$ cat src/rtl/alu_sched_pkg.sv
// Shared types for the round-robin ALU scheduler:
// ALU opcodes and scheduler FSM states.
package alu_sched_pkg;

    typedef enum logic [1:0] {
        OP_ADD  = 2'b00,
        OP_SUB  = 2'b01,
        OP_MUL  = 2'b10,
        OP_RSVD = 2'b11
    } op_e;

    typedef enum logic [1:0] {
        ST_IDLE = 2'b00,
        ST_EXEC = 2'b01,
        ST_RESP = 2'b10
    } state_e;

endpackage

$ cat src/rtl/alu_scheduler_alu.sv
// Signed saturating integer ALU: add, sub, mul with N/V/Z flags.
// Purely combinational; the scheduler registers its inputs and outputs.
module ALU_Integer
    import alu_sched_pkg::*;
#(
    parameter int DATA_WIDTH = 8
) (
    input  logic [DATA_WIDTH-1:0] i_a,
    input  logic [DATA_WIDTH-1:0] i_b,
    input  logic [1:0]            i_op,
    output logic [DATA_WIDTH-1:0] o_out,
    output logic                  o_n,
    output logic                  o_v,
    output logic                  o_z
);

    localparam int W = DATA_WIDTH;
    localparam logic signed [2*W-1:0] MAXV = {{(W+1){1'b0}}, {(W-1){1'b1}}};
    localparam logic signed [2*W-1:0] MINV = {{(W+1){1'b1}}, {(W-1){1'b0}}};

    logic signed [2*W-1:0] w_ax;
    logic signed [2*W-1:0] w_bx;
    logic signed [2*W-1:0] w_wide;

    // Double-width operands hold any exact sum, difference or product
    assign w_ax = {{W{i_a[W-1]}}, i_a};
    assign w_bx = {{W{i_b[W-1]}}, i_b};

    always_comb begin
        w_wide = '0;
        o_out  = '0;
        o_v    = 1'b0;
        case (op_e'(i_op))
            OP_ADD:  w_wide = w_ax + w_bx;
            OP_SUB:  w_wide = w_ax - w_bx;
            OP_MUL:  w_wide = w_ax * w_bx;
            default: w_wide = '0;
        endcase
        if (w_wide > MAXV) begin
            o_out = MAXV[W-1:0];
            o_v   = 1'b1;
        end else if (w_wide < MINV) begin
            o_out = MINV[W-1:0];
            o_v   = 1'b1;
        end else begin
            o_out = w_wide[W-1:0];
        end
        o_n = o_out[W-1];
        o_z = (o_out == '0);
    end

endmodule

$ cat src/rtl/alu_scheduler.sv
// Round-robin arbiter sharing one saturating ALU among NUM_REQ
// requesters, with one outstanding operation and a per-requester response.
module alu_scheduler
    import alu_sched_pkg::*;
#(
    parameter int DATA_WIDTH = 8,
    parameter int NUM_REQ    = 4
) (
    input  logic                          i_clk,
    input  logic                          i_rst,
    input  logic [NUM_REQ-1:0]            i_req_valid,
    output logic [NUM_REQ-1:0]            o_req_ready,
    input  logic [NUM_REQ*DATA_WIDTH-1:0] i_req_a,
    input  logic [NUM_REQ*DATA_WIDTH-1:0] i_req_b,
    input  logic [NUM_REQ*2-1:0]          i_req_op,
    output logic [NUM_REQ-1:0]            o_rsp_valid,
    input  logic [NUM_REQ-1:0]            i_rsp_ready,
    output logic [DATA_WIDTH-1:0]         o_rsp_data,
    output logic                          o_rsp_n,
    output logic                          o_rsp_v,
    output logic                          o_rsp_z,
    output logic                          o_rsp_err,
    output logic                          o_busy
);

    localparam int IW = $clog2(NUM_REQ);

    state_e                r_state;
    state_e                w_next;
    logic [IW-1:0]         r_rr_ptr;
    logic [IW-1:0]         r_gnt;
    logic [DATA_WIDTH-1:0] r_a;
    logic [DATA_WIDTH-1:0] r_b;
    op_e                   r_op;
    logic [DATA_WIDTH-1:0] r_data;
    logic                  r_n;
    logic                  r_v;
    logic                  r_z;
    logic                  r_err;

    logic [IW-1:0]         w_gnt;
    logic [IW:0]           w_idx;
    logic                  w_any;
    logic                  w_req_hs;
    logic [IW-1:0]         w_ptr_nxt;
    logic [DATA_WIDTH-1:0] w_alu_out;
    logic                  w_alu_n;
    logic                  w_alu_v;
    logic                  w_alu_z;

    // Walk downward so the requester closest to r_rr_ptr wins last
    always_comb begin
        w_gnt = r_rr_ptr;
        w_any = 1'b0;
        w_idx = '0;
        for (int k = NUM_REQ - 1; k >= 0; k--) begin
            w_idx = {1'b0, r_rr_ptr} + (IW+1)'(k);
            if (w_idx >= (IW+1)'(NUM_REQ)) begin
                w_idx = w_idx - (IW+1)'(NUM_REQ);
            end
            if (i_req_valid[w_idx[IW-1:0]]) begin
                w_gnt = w_idx[IW-1:0];
                w_any = 1'b1;
            end
        end
    end

    assign w_req_hs  = (r_state == ST_IDLE) && w_any && !i_rst;
    assign w_ptr_nxt = (w_gnt == IW'(NUM_REQ - 1)) ? '0 : w_gnt + IW'(1);

    assign o_req_ready = w_req_hs ? (NUM_REQ'(1) << w_gnt) : '0;
    assign o_rsp_valid = (r_state == ST_RESP) ? (NUM_REQ'(1) << r_gnt) : '0;
    assign o_rsp_data  = r_data;
    assign o_rsp_n     = r_n;
    assign o_rsp_v     = r_v;
    assign o_rsp_z     = r_z;
    assign o_rsp_err   = r_err;
    assign o_busy      = (r_state != ST_IDLE);

    ALU_Integer #(
        .DATA_WIDTH (DATA_WIDTH)
    ) u_alu (
        .i_a   (r_a),
        .i_b   (r_b),
        .i_op  (r_op),
        .o_out (w_alu_out),
        .o_n   (w_alu_n),
        .o_v   (w_alu_v),
        .o_z   (w_alu_z)
    );

    always_comb begin
        w_next = r_state;
        unique case (r_state)
            ST_IDLE: if (w_req_hs) w_next = ST_EXEC;
            ST_EXEC: w_next = ST_RESP;
            ST_RESP: if (i_rsp_ready[r_gnt]) w_next = ST_IDLE;
            default: w_next = ST_IDLE;
        endcase
    end

    always_ff @(posedge i_clk) begin
        if (i_rst) begin
            r_state  <= ST_IDLE;
            r_rr_ptr <= '0;
            r_gnt    <= '0;
            r_a      <= '0;
            r_b      <= '0;
            r_op     <= OP_ADD;
            r_data   <= '0;
            r_n      <= 1'b0;
            r_v      <= 1'b0;
            r_z      <= 1'b0;
            r_err    <= 1'b0;
        end else begin
            r_state <= w_next;
            if (w_req_hs) begin
                r_gnt    <= w_gnt;
                r_rr_ptr <= w_ptr_nxt;
                r_a      <= i_req_a[w_gnt*DATA_WIDTH +: DATA_WIDTH];
                r_b      <= i_req_b[w_gnt*DATA_WIDTH +: DATA_WIDTH];
                r_op     <= op_e'(i_req_op[w_gnt*2 +: 2]);
            end
            if (r_state == ST_EXEC) begin
                // Reserved opcode: flag an error and report all-zero result
                if (r_op == OP_RSVD) begin
                    r_data <= '0;
                    r_n    <= 1'b0;
                    r_v    <= 1'b0;
                    r_z    <= 1'b0;
                    r_err  <= 1'b1;
                end else begin
                    r_data <= w_alu_out;
                    r_n    <= w_alu_n;
                    r_v    <= w_alu_v;
                    r_z    <= w_alu_z;
                    r_err  <= 1'b0;
                end
            end
        end
    end

endmodule

$ cat config.mk
export PLATFORM = asap7
export DESIGN_NAME = alu_scheduler
export DESIGN_NICKNAME = d
export VERILOG_FILES = /design/src/rtl/alu_sched_pkg.sv /design/src/rtl/alu_scheduler_alu.sv /design/src/rtl/alu_scheduler.sv
export SDC_FILE = /design/constraint.sdc
export NUM_CORES = 1
export LEC_CHECK = 0
export ABC_AREA = 0
export CAP_MARGIN = 20
export CORE_MARGIN = 1.5
export CORE_UTILIZATION = 43
export CORNER = TC
export DETAILED_ROUTE_END_ITERATION = 10
export DONT_BUFFER_PORTS = 1
export GPL_TIMING_DRIVEN = 0
export PLACE_DENSITY_LB_ADDON = 0.15
export SKIP_LAST_GASP = 1
export SYNTH_ARGS = -nofsm -noshare
export SYNTH_HDL_FRONTEND = slang
export SYNTH_SLANG_ARGS = --single-unit
$ cat constraint.sdc
# times in ps, capacitances in fF
create_clock -name i_clk -period 970 [get_ports i_clk]
set_input_delay 48.5 -clock i_clk [delete_from_list [all_inputs] [get_ports i_clk]]
set_output_delay 48.5 -clock i_clk [all_outputs]
set_load 5 [all_outputs]
-- After elaboration in Yosys (flattened, before gate mapping)
Cells that the tools add are included.
- add/sub/neg operators: 10
- multiply operators: 1
- $lt $le $gt $ge: 11
- eq/ne operators: 8
- shifts and indexed selects: 5
- multiplexer cells: 38
- reduce and logical (&&, ||, !) cells: 8
- operators by type and width (kind ; number):
    $shiftx A32 B6 Y8 ; 2
    $pmux W16 S3 ; 1
    $mux W8 ; 3
    $mux W2 ; 11
    $gt A16 B8 Y1 const B ; 1
    $lt A16 B8 Y1 const B ; 1
    $mul A8 B8 Y16 ; 1
    $lt A2 B3 Y1 const B ; 5
    $mux W1 ; 15
    $bmux W1 S2 ; 5
    $add A8 B8 Y9 ; 1
    $ge A3 B3 Y1 const B ; 3
    $sub A8 B8 Y9 ; 1
    $eq A2 B2 Y1 const B ; 4
    $logic_not A8 Y1 ; 1
    $mux W4 ; 2
    $shiftx A8 B4 Y2 ; 1
    $shl A1 B2 Y4 const A ; 2
    $sub A2 B1 Y2 const B ; 4
    $add A2 B2 Y3 const B ; 2
    $pmux W2 S3 ; 1
    $eq A2 B1 Y1 const B ; 2
    $logic_not A2 Y1 ; 2
    $add A2 B1 Y3 const B ; 1
    8 further kinds ; 9
- register bits after elaboration: 36
- word-level logic and storage cells: 92

-- Depth between registers and ports, before layout
Gate-level depths: netlist of the first run.
- word-level depth: 13
- depth in mapped cells: 22

-- Cells and area by module
Synthesis of the first run repeated with hierarchy kept, for this count alone.
- cells, all modules: 706
- area, all modules: 81.386 sq um
- modules (own cells, without submodules) (module ; times used ; cells each ; area each (sq um)):
    ALU_Integer ; 1 ; 438 ; 49.616
    alu_scheduler ; 1 ; 268 ; 31.770

-- Worst setup path before layout of the first run
Ideal clock, no wire load.
- kind: register to register
- from: reg r_b[6]
- to: reg r_v, in the netlist o_rsp_v
- data arrival time: 776.8 ps
- data required time: 963.2 ps
- path slack: 186.4 ps
- stages on the path, launching flop included: 19
- path buffers: 2
- path through: DFFHQNx1 -> BUFx3 -> BUFx2 -> OR2x2 -> FAx1 -> FAx1 -> INVx1 -> FAx1 -> INVx1 -> FAx1 -> XNOR2x2 -> OR3x1 -> AND2x2 -> AO31x2 -> AND5x1 -> OR4x1 -> OR5x1 -> AO21x2 -> OA211x2
- longest elaborated chain between the ends: 6
- elaborated cells on any way between the ends: 9
- those cells by class: add/sub (2); mul (1); order compare (2); mux (4)
- RTL lines (element ; RTL line ; RTL):
    start, declared ; alu_scheduler.sv:33 ; logic [DATA_WIDTH-1:0] r_b;
    start signal, assigned ; alu_scheduler.sv:121 ; r_b <= i_req_b[w_gnt*DATA_WIDTH +: DATA_WIDTH];
    $mul A8 B8 Y16, or another cell as far along ; alu_scheduler_alu.sv:36 ; OP_MUL: w_wide = w_ax * w_bx;
    $pmux W16 S3 (*) ; alu_scheduler_alu.sv:33 ; case (op_e'(i_op))
    $lt A16 B8 Y1 ; alu_scheduler_alu.sv:42 ; end else if (w_wide < MINV) begin
    $mux W1 ; alu_scheduler_alu.sv:42 ;
    $mux W1 (*) ; alu_scheduler_alu.sv:39 ; if (w_wide > MAXV) begin
    $mux W1 (*) ; alu_scheduler.sv:126 ; if (r_op == OP_RSVD) begin
    end signal, assigned ; alu_scheduler.sv:135 ; r_v <= w_alu_v;
    end, declared ; alu_scheduler.sv:37 ; logic r_v;
Every way passes the cells marked *; elsewhere a longest branch is shown, timed or not.
A chain may end at the register's enable or synchronous reset.

-- Worst setup path after layout of the first run
- from: reg r_b[6]
- to: reg r_data[1], in the netlist o_rsp_data[1]
- longest elaborated chain between the ends: 6
- elaborated cells on any way between the ends: 9
- those cells by class: add/sub (2); mul (1); order compare (2); mux (4)
- RTL lines (element ; RTL line ; RTL):
    $mul A8 B8 Y16, or another cell as far along ; alu_scheduler_alu.sv:36 ;
    $pmux W16 S3 (*) ; alu_scheduler_alu.sv:33 ;
    $lt A16 B8 Y1 ; alu_scheduler_alu.sv:42 ;
    $mux W8 ; alu_scheduler_alu.sv:42 ;
    $mux W8 (*) ; alu_scheduler_alu.sv:39 ;
    $mux W8 (*) ; alu_scheduler.sv:126 ;
    end signal, assigned ; alu_scheduler.sv:133 ; r_data <= w_alu_out;
    end, declared ; alu_scheduler.sv:35 ; logic [DATA_WIDTH-1:0] r_data;
Marks and branches as above.

==> results of run 1 <==
[flip-flops by register name, summed over array words and instances, names as in the netlist]
register    cells
o_rsp_data      8
o_rsp_err       1
o_rsp_v         1
o_rsp_z         1
r_a             8
r_b             8
r_gnt           2
r_op            2
r_rr_ptr        2
r_state         2
[layer usage]
layer | up-vias | global-route usage, %
M5 | 0 | 1.71
M2 | 3329 | 18.0
M4 | 69 | 2.77
M1 | 2253 | -
M7 | - | 0
M3 | 330 | 16.1
M6 | 0 | 0
[cells in the final DEF (no fill, tap or decap), drive strengths merged, types with 5 or more instances in the layout]
cell type  Yosys  routed
XNOR2         32      32
NOR2          70      70
OR3           11      11
OA211         19      19
AND2          34      34
OR2           30      30
AO21          52      52
NAND2         25      25
AO32           6       6
AO22          43      43
OAI21          9       9
FA            52      52
INV          101     102
OR4           10      10
AOI21          5       5
OA21          34      34
AND3          14      14
DFFHQN        35      35
XOR2          20      20
MAJ           16      16
BUF           49      57
[how the worst min path moves through the flow]
stage | from | end | slack (ps) | depth (start not counted)
4_1_cts | i_rst | r_gnt[0]$_SDFFE_PP0P_ | 2 | 2
3_5_place_dp | i_rst | r_gnt[0]$_SDFFE_PP0P_ | 47 | 1
5_1_grt | i_rst | r_gnt[0]$_SDFFE_PP0P_ | 1 | 2
6_report | i_rst | r_gnt[0]$_SDFFE_PP0P_ | 3 | 2
2_1_floorplan | i_rst | r_gnt[0]$_SDFFE_PP0P_ | 46 | 1
3_3_place_gp | i_rst | r_gnt[0]$_SDFFE_PP0P_ | 46 | 1
[logic make-up (layout without fill, tap and decap cells)]
logic type | Yosys count | after routing | share of synthesized area, %
AO/OA/AOI/OAI | 193 | 193 | 27.9
adder cells (fa/ha/maj) | 68 | 68 | 15.7
flip-flops | 35 | 35 | 12.6
AND/OR/NAND/NOR | 205 | 205 | 23.0
buffers and inverters | 150 | 159 | 10.5
XOR/XNOR | 52 | 52 | 10.3
[layout make-up]
| type | instances | share of cell area [%] |
|---|---|---|
| inverters | 101 | 5.20 |
| clock inverters | 1 | 0.0859 |
| flip-flops and latches | 35 | 12.0 |
| clock buffers | 7 | 0.979 |
| well taps | 100 | 3.44 |
| plain buffers | 49 | 4.79 |
| repair buffers | 1 | 0.0859 |
| multi-input cells | 518 | 73.4 |
[per-stage QoR]
stage                     instances  instance area [µm²]
after CTS                       812                 84.9
final                           812                 84.9
after detailed placement        803                 83.9
after global routing            812                 84.9
after global placement          803                 83.9
after floorplan                 703                 81.0
[power by group through the flow]
stage                     combinational [W]  clock [W]  sequential (W)
after floorplan                    0.000133          0       0.0000586
after global placement             0.000147          0       0.0000595
after detailed placement           0.000148          0       0.0000596
after CTS                          0.000149  0.0000314       0.0000577
after global routing               0.000155  0.0000330       0.0000582
final                              0.000148  0.0000312       0.0000577
==> summary.txt, run 1 <==
Logic synthesis
  – Syn Inst Count: approximately 700
  – Synth area leader: FAx1
  – Register bit total from synthesis: 35
  – Async S/R FF share, synth: 0%
  – Most common cell in the synthesized netlist: INVx1
  – Area fraction of the dominant cell type after synthesis: 13.1%
  – Synth Flop Type: DFFHQNx1
  – Syn Nets: between 800 and 900
  – Post-synthesis sequential area ratio: around 13%
  – Post-Synthesis Cell Area: 81.0 µm²
  – Top post-synthesis cells by count: INVx1, NOR2x1, FAx1
  – Warnings, synthesis: 1
  – Netlist cell types: 42
  – Synth area leaders: FAx1, DFFHQNx1, NOR2x1, AO22x1, XNOR2x2
  – Syn_area_per_cell: about 0.12 µm²

Hold path
  – Hold crit path type: in -> reg

Layout
  – Area occupied by multi-input gates: 62.3 µm²
  – P&R area growth vs syn: 4.81%
  – Filler Cell Count: ~1,000
  – Share of layout cells above drive strength 1: a little over a third
  – Utilization after layout: between 40% and 50%
  – ANT cells: 0
  – Layout net count: approximately 850
  – Register Area: between 10 and 15 µm²

Clock network
  – Latest clock arrival within the worst-skew pair: approximately 57 ps
  – Reg clk slew, reported paths: between 20 and 25 ps
  – CTS sink count: 35
  – CTS buffer count: 5
  – Post-cts sizing count: 0
  – CTS tree: done
  – Clk buf depth: 2
  – Hold buffers post-CTS: 1
  – H-tree Lvls: 2
  – Root Driver: BUFx4
  – Post-CTS Setup Bufs: 0

Placement
  – GP Congestion: roughly 0.58
  – Post-DP HPWL: 1.59 mm
  – DP Worst Slack: 114 ps
  – Port-buffer cells: 0

Route
  – Max Used Layer: M5
  – DRC viols: 0
  – Routed Antenna Nets: 0
  – Routed WL: 1.86 mm
  – M4 wire len: ~170 µm
  – M2 WL: just over 700 µm
  – Drt first-iter violations: around 190
  – DR WL M3: 898 µm
  – Drt wl/cell: roughly 2.3 µm
  – DR pass1 iterations: 4
  – Via count: roughly 6,000
  – DR vias/cell: around 7.4

Pwr
  – Internal power: 0.000133 W
  – Cell area power density: about 2800 mW/mm²
  – Combinational share of power: between 60 and 70%
  – Switching fraction of total power: around 44%
  – Leakage: 79.4 nW
  – Seq pwr share: about a quarter
  – Total power: 0.000237 W
  – Peak supply drop: just under 0.9 mV
  – Clock power frac: roughly an eighth
  – P_sw: roughly 0.00010 W

Run status
  – Status: complete, no violations

Worst setup path
  – Critical path launch point type: flop
  – Reg-to-reg slack, setup: about 110 ps
  – Worst path buffer plus inverter count: 4
  – CP max-delay cell: FAx1
  – Crit Path Class: reg -> reg
  – Crit path cell chain: BUFx3 > BUFx2 > OR2x2 > FAx1 > FAx1 > INVx1 > FAx1 > INVx1 > FAx1 > XNOR2x2 > OR3x1 > AND2x2 > AO31x2 > AND5x1 > OR4x1 > OR5x1 > AO21x2 > OA211x2
  – Critical path destination: o_rsp_data[1]$_SDFFE_PP0P_
  – R2R cell count: 18
  – Required @ worst endpoint: about 1000 ps
  – Crit path arrival time: 909 ps
  – CP Capture Type: flop
  – Most frequent CP cell: FAx1
  – Crit path max fanout: 10
  – Worst stage delay on the critical path: ~120 ps
  – CP Depth: 18
  – CP startpoint: r_b[6]$_SDFFE_PP0P_
  – CP delay by family, top: adder cells
  – R2R Path End: o_rsp_data[1]$_SDFFE_PP0P_
  – R2r startpoint: r_b[6]$_SDFFE_PP0P_

Flow run
  – Max Cap Viol: 0

STA
  – Slew headroom: roughly half
  – FMAX: 1.17 GHz
  – RSZ-0062 raised after global routing: no
  – Final setup violation count: 0
  – Hold Vio Cnt, Final: 0
  – Worst-margin pin slew: approximately 160 ps
  – Fin Setup TNS: 0 ps
  – Setup ws final: about 110 ps
  – Period utilization: around nine tenths
  – Final min period: approximately 860 ps
  – Hold WS: between 2 and 3 ps
  – Final Max Slew Viols: 0
  – Skew final: 3.85 ps

Global route
  – Grt ovf: 0
  – Vias in the first global route: 5,752
  – Largest net degree at the start of global routing: 12
  – First-pass GRT wire length: slightly below 3 mm
  – GRT Total Usage: roughly 8%

Floorplanning
  – Die area: roughly 280 µm²
  – Site row count: 50
  – Die width: between 15 and 20 µm
  – I/O Pins: 103
  – Initial Util: 43.9%
  – Overall die height: 16.7 µm
  – Placeable Area: around 180 µm²
(Power assumes the default switching activity.)
==> run 2: changes to the inputs <==
--- a/config.mk
+++ b/config.mk
@@ -13,7 +13,7 @@
 export DETAILED_ROUTE_END_ITERATION = 10
 export DONT_BUFFER_PORTS = 1
 export GPL_TIMING_DRIVEN = 0
-export PLACE_DENSITY_LB_ADDON = 0.15
+export PLACE_DENSITY = 0.71
 export SKIP_LAST_GASP = 1
 export SYNTH_ARGS = -nofsm -noshare
 export SYNTH_HDL_FRONTEND = slang
==> run 2 against run 1 <==
Sequential share of layout area is essentially flat; fmax grew 0.45%; global-route usage shrank 0.71 points; hold slack gained 13 ps.
==> summary.txt, run 2 (synthesis gave the netlist of run 1 again) <==
Layout
  – Fin cells: a little over 800
  – Most common cell after layout, fill and taps aside: INVx1
  – Post-route cell area: 84.9 µm²
  – Share of layout cells above drive strength 1: a little over a third
  – Filler Cell Count: ~930
  – P&R area growth vs syn: 4.79%
  – Register Area: 10.2 µm²
  – ANT cells: 0
  – Layout net count: between 800 and 900
  – Area occupied by multi-input gates: roughly 62 µm²
  – Most frequent cells in the layout: INVx1, NOR2x1, FAx1

Clock network
  – Post-cts sizing count: 0
  – CTS buffer count: 5
  – H-tree Lvls: 2
  – Clk buf depth: 2
  – CTS sink count: 35
  – Reg clk slew, reported paths: 22 ps
  – Latest clock arrival within the worst-skew pair: 56 ps
  – Root Driver: BUFx4
  – CTS tree: done

Route
  – Via count: 5,934
  – DR vias/cell: about 7.3
  – Drt first-iter violations: 137
  – Routed WL: between 1.5 and 2 mm
  – Drt wl/cell: 2.07 µm
  – DR pass1 iterations: 4
  – DRC viols: 0
  – Routed Antenna Nets: 0

Worst setup path
  – Crit path cell chain: BUFx3 > BUFx2 > OR2x2 > FAx1 > FAx1 > INVx1 > FAx1 > INVx1 > FAx1 > XNOR2x2 > OR3x1 > AND2x2 > AO31x2 > AND5x1 > OR4x1 > OR5x1 > AO21x2 > OA211x2
  – Crit path max fanout: 10
  – Worst stage delay on the critical path: approximately 120 ps
  – Most frequent CP cell: FAx1
  – Critical path launch point type: flop
  – CP Capture Type: flop
  – Crit path arrival time: approximately 900 ps
  – Reg-to-reg slack, setup: between 100 and 150 ps
  – Required @ worst endpoint: about 1000 ps
  – Crit Path Class: reg -> reg
  – Worst path buffer plus inverter count: 4
  – CP max-delay cell: FAx1
  – CP delay by family, top: adder cells

Global route
  – Largest net degree at the start of global routing: 11
  – Vias in the first global route: about 5,500
  – GRT Total Usage: slightly above 7%
  – Grt ovf: 0
  – First-pass GRT wire length: 2.73 mm

Pwr
  – Clock power frac: a little under an eighth
  – Total power: between 0.0002 and 0.00025 W
  – P_sw: just over 0.0001 W
  – Peak supply drop: ~1 mV
  – Leakage: 79.3 nW
  – Cell area power density: ~2700 mW/mm²
  – Seq pwr share: 24.7%
  – Switching fraction of total power: between 40% and 50%
  – Combinational share of power: a little over three fifths
  – Internal power: 0.000132 W

Run status
  – Status: complete, no violations

STA
  – Final Max Slew Viols: 0
  – Setup ws final: about 120 ps
  – Final setup violation count: 0
  – Slew headroom: approximately 50%
  – RSZ-0062 raised after global routing: no
  – Hold Vio Cnt, Final: 0
  – FMAX: between 1 and 1.5 GHz
  – Worst-margin pin slew: between 150 and 200 ps
  – Skew final: 3.64 ps
  – Final min period: ~850 ps
  – Period utilization: 88.0%
  – Fin Setup TNS: 0 ps

Floorplanning
  – I/O Pins: ~100
  – Die area: ~280 µm²
  – Initial Util: a little over two fifths
  – Overall die height: between 15 and 20 µm
  – Site row count: 50
  – Placeable Area: 184 µm²
  – Die width: around 17 µm

Placement
  – Placed cells: between 800 and 900
  – DP Worst Slack: around 120 ps
  – Post-DP HPWL: about 1.4 mm
  – GP Congestion: 0.577
  – Placed cell area: about 84 µm²
  – Port-buffer cells: 0

Flow run
  – Max Cap Viol: 0

Hold path
  – Hold crit path type: in -> reg
==> run 2: area by class of cell <==
class                           count  area share, %
Sequential cell                    35           12.0
Inverter                          101           5.21
Buffer                             49           4.79
Clock buffer                        8          0.962
Tap cell                          100           3.44
Timing Repair Buffer                2          0.172
Multi-Input combinational cell    518           73.4
==> run 2: metal layers <==
layer  wire length (µm)  vias to the layer above  part of all wire, %  GRT usage, %
M7                    0                        -                    0             0
M6                    0                        0                    0             0
M5                   35                        0                  2.1          1.08
M4                  235                       54                   14          3.24
M3                  799                      406                   47          14.2
M2                  614                     3219                   36          16.7
M1                    -                     2255                    -             -
==> run 2: path summary, 6_finish.rpt <==
check	from	end	cells after the start
setup reg to reg	r_b[6]$_SDFFE_PP0P_	o_rsp_data[0]$_SDFFE_PP0P_	18
setup / recovery	r_b[6]$_SDFFE_PP0P_	o_rsp_data[0]$_SDFFE_PP0P_	18
hold / removal	i_req_b[0]	r_b[0]$_SDFFE_PP0P_	2
hold reg to reg	o_rsp_z$_SDFFE_PP0P_	o_rsp_z$_SDFFE_PP0P_	2
==> run 2: metrics by stage <==
step	hold slack (ps)	util, %
6_report	16.2	46.0
5_1_grt	14.7	46.0
4_1_cts	1.56	46.0
3_5_place_dp	46.5	45.5
3_3_place_gp	46.4	45.5
2_1_floorplan	45.7	-
==> run 2: worst register-to-register path: cells and delay by family, from the launching register on <==
family          cells  stage delay (ps)
flops               1               65
fa+ha+maj           4              290
simple gates        6              223
compound gates      3               97
xor+xnor            1               59
buf+inv             4              117
==> run 2: repair_timing <==
action                                  4_1_cts  5_1_grt
endpoints found under the hold margin         1        1
endpoints found under the setup margin        0        0
hold buffers                                  1        1
setup buffers                                 0        0
==> run 2: power by group through the flow <==
stage	Combinational, W	Sequential (W)	Clock [W]
after floorplan	0.000133	0.0000586	0
after global placement	0.000146	0.0000593	0
after detailed placement	0.000147	0.0000594	0
after CTS	0.000147	0.0000576	0.0000281
after global routing	0.000155	0.0000579	0.0000296
final	0.000147	0.0000575	0.0000280
==> run 3: changes to the inputs <==
--- a/config.mk
+++ b/config.mk
@@ -14,6 +14,7 @@
 export DONT_BUFFER_PORTS = 1
 export GPL_TIMING_DRIVEN = 0
 export PLACE_DENSITY = 0.71
+export REMOVE_ABC_BUFFERS = 1
 export SKIP_LAST_GASP = 1
 export SYNTH_ARGS = -nofsm -noshare
 export SYNTH_HDL_FRONTEND = slang
==> run 3 against run 2 <==
Hold slack worse by 0.51 ps; register-to-register slack got worse by 14 ps; utilization down 2.2 points; first-iteration DRC count is 24% lower; critical path depth shrank 3; die area stayed put; critical path type unchanged; largest cell class unchanged; largest power group unchanged.
==> summary.txt, run 3 (synthesis gave the netlist of run 1 again) <==
Placement
  – Port-buffer cells: 0
  – DP Worst Slack: about 110 ps
  – GP Congestion: between 0.5 and 0.6
  – Placed cell area: between 70 and 80 µm²
  – Post-DP HPWL: between 1 and 1.5 mm

STA
  – Worst-margin pin slew: around 210 ps
  – FMAX: approximately 1.2 GHz
  – Final min period: between 800 and 900 ps
  – Fin Setup TNS: 0 ps
  – Period utilization: roughly nine tenths
  – Final setup violation count: 0
  – Slew headroom: 33.5%
  – Setup ws final: 103 ps
  – Final Max Slew Viols: 0
  – RSZ-0062 raised after global routing: no
  – Hold Vio Cnt, Final: 0
  – Skew final: approximately 3.6 ps

Worst setup path
  – Crit Path Class: reg -> reg
  – Reg-to-reg slack, setup: 103 ps
  – Most frequent CP cell: FAx1
  – Crit path cell chain: XNOR2x2 > XNOR2x2 > NAND2x1 > FAx1 > FAx1 > INVx1 > FAx1 > OA211x2 > AO21x1 > AO31x2 > AND5x1 > OR4x1 > OR5x1 > AO21x2 > OA211x2
  – Crit path max fanout: 17
  – CP max-delay cell: DFFHQNx1
  – R2r startpoint: r_b[3]$_SDFFE_PP0P_
  – Critical path launch point type: flop
  – Worst stage delay on the critical path: between 100 and 150 ps
  – CP startpoint: r_b[3]$_SDFFE_PP0P_
  – CP Capture Type: flop
  – R2R Path End: o_rsp_data[1]$_SDFFE_PP0P_
  – Required @ worst endpoint: between 1000 and 1500 ps
  – R2R cell count: 15
  – Crit path arrival time: a little over 900 ps

Route
  – M4 wire len: between 150 and 200 µm
  – DR WL M3: roughly 730 µm
  – Routed WL: around 1.6 mm
  – DRC viols: 0
  – Via count: between 5,000 and 6,000
  – DR vias/cell: ~7.4
  – M2 WL: between 600 and 700 µm
  – Routed Antenna Nets: 0
  – Drt first-iter violations: 104
  – Drt wl/cell: about 2.0 µm
  – DR pass1 iterations: 4

Pwr
  – Leakage: around 72 nW
  – P_sw: 0.0000977 W
  – Switching fraction of total power: between 40 and 50%
  – Peak supply drop: between 0.6 and 0.7 mV
  – Cell area power density: between 2000 and 3000 mW/mm²
  – Seq pwr share: roughly a third
  – Internal power: between 0.0001 and 0.00015 W
  – Clock power frac: approximately 13%
  – Combinational share of power: roughly 56%

Floorplanning
  – Placeable Area: roughly 180 µm²
  – I/O Pins: between 100 and 150
  – Site row count: 50
  – Die area: roughly 280 µm²
  – Overall die height: between 15 and 20 µm
  – Initial Util: between 40% and 50%
  – Die width: around 17 µm

Run status
  – Status: complete, no violations

Flow run
  – Max Cap Viol: 0

Layout
  – Filler Cell Count: roughly 920
  – ANT cells: 0
  – Share of layout cells above drive strength 1: 31.2%
  – Post-route cell area: about 80 µm²
  – Area occupied by multi-input gates: between 60 and 70 µm²
  – Most frequent cells in the layout: INVx1, NOR2x1, FAx1
  – Most common cell after layout, fill and taps aside: INVx1
  – Layout net count: ~800
  – Register Area: between 10 and 15 µm²
  – P&R area growth vs syn: -0.234%

Clock network
  – Clk buf depth: 2
  – H-tree Lvls: 2
  – CTS buffer count: 5
  – CTS tree: done
  – Reg clk slew, reported paths: around 22 ps
  – Root Driver: BUFx4
  – Latest clock arrival within the worst-skew pair: 56 ps
  – Post-CTS Setup Bufs: 0
  – CTS sink count: 35

Hold path
  – Hold wc startpoint: i_req_b[26]
  – WHS Endpoint: r_b[2]$_SDFFE_PP0P_
  – Hold crit path type: in -> reg
  – Worst hold path depth: 2

Global route
  – Grt ovf: 0
  – Vias in the first global route: about 5,300
  – First-pass GRT wire length: 2.58 mm
  – Largest net degree at the start of global routing: 35
  – GRT Total Usage: approximately 6.8%
[run 3: cell count changes in the layout (fill, tap and decap cells not counted), sizes merged]
cell  delta
BUF     -49
[run 3: metrics by stage]
step	std cells	hold slack, ps	util [%]	total power (W)
global placement	754	46.1	43.3	0.000196
CTS	763	0.786	43.8	0.000224
floorplan	654	45.7	-	0.000184
finish	764	15.7	43.8	0.000224
global route	764	13.7	43.8	0.000233
detailed placement	754	46.2	43.3	0.000197
[run 3: routing by layer]
metal | up-vias | global-route usage, % | part of all wire (%)
M7 | - | 0 | 0
M6 | 0 | 0 | 0
M5 | 0 | 1.34 | 3.2
M4 | 47 | 2.71 | 11
M3 | 298 | 13.3 | 47
M2 | 3114 | 15.5 | 39
M1 | 2158 | - | -
[run 3: critical path, delay by kind of cell (launching register included)]
family                     cells  cell delay, ps
xor gates and xnor gates       2              99
buffers and inverters          1              19
adders and majority gates      3             257
and+or+nand+nor                4             152
AOI/OAI and AO/OA              5             198
DFF                            1             130
[run 3: timing repair]
item | in CTS | in global routing
hold buffers | 1 | 1
resized for setup | 0 | 0
hold endpoints to repair | 1 | 1
[run 3: worst max-delay path by stage]
stage | slack [ps] | cells past startpoint | to
3_3_place_gp | 113 | 16 | o_rsp_data[6]$_SDFFE_PP0P_
3_5_place_dp | 107 | 15 | o_rsp_data[4]$_SDFFE_PP0P_
4_1_cts | 102 | 15 | o_rsp_data[1]$_SDFFE_PP0P_
6_report | 103 | 15 | o_rsp_data[1]$_SDFFE_PP0P_
5_1_grt | 68 | 15 | o_rsp_data[5]$_SDFFE_PP0P_
2_1_floorplan | 178 | 16 | o_rsp_data[0]$_SDFFE_PP0P_
[run 3: power by group through the flow]
stage	registers [W]	logic [W]	clock network [W]
2_1_floorplan	0.0000686	0.000115	0
3_3_place_gp	0.0000721	0.000124	0
3_5_place_dp	0.0000723	0.000125	0
4_1_cts	0.0000705	0.000125	0.0000286
5_1_grt	0.0000714	0.000132	0.0000297
6_report	0.0000706	0.000125	0.0000282
[run 3: cell type report]
type | instances | share of cell area (%)
clock buffer | 8 | 1.01
inverter | 101 | 5.47
multi-input combinational | 518 | 77.1
sequential | 35 | 12.6
tap | 100 | 3.61
timing repair buffer | 2 | 0.180
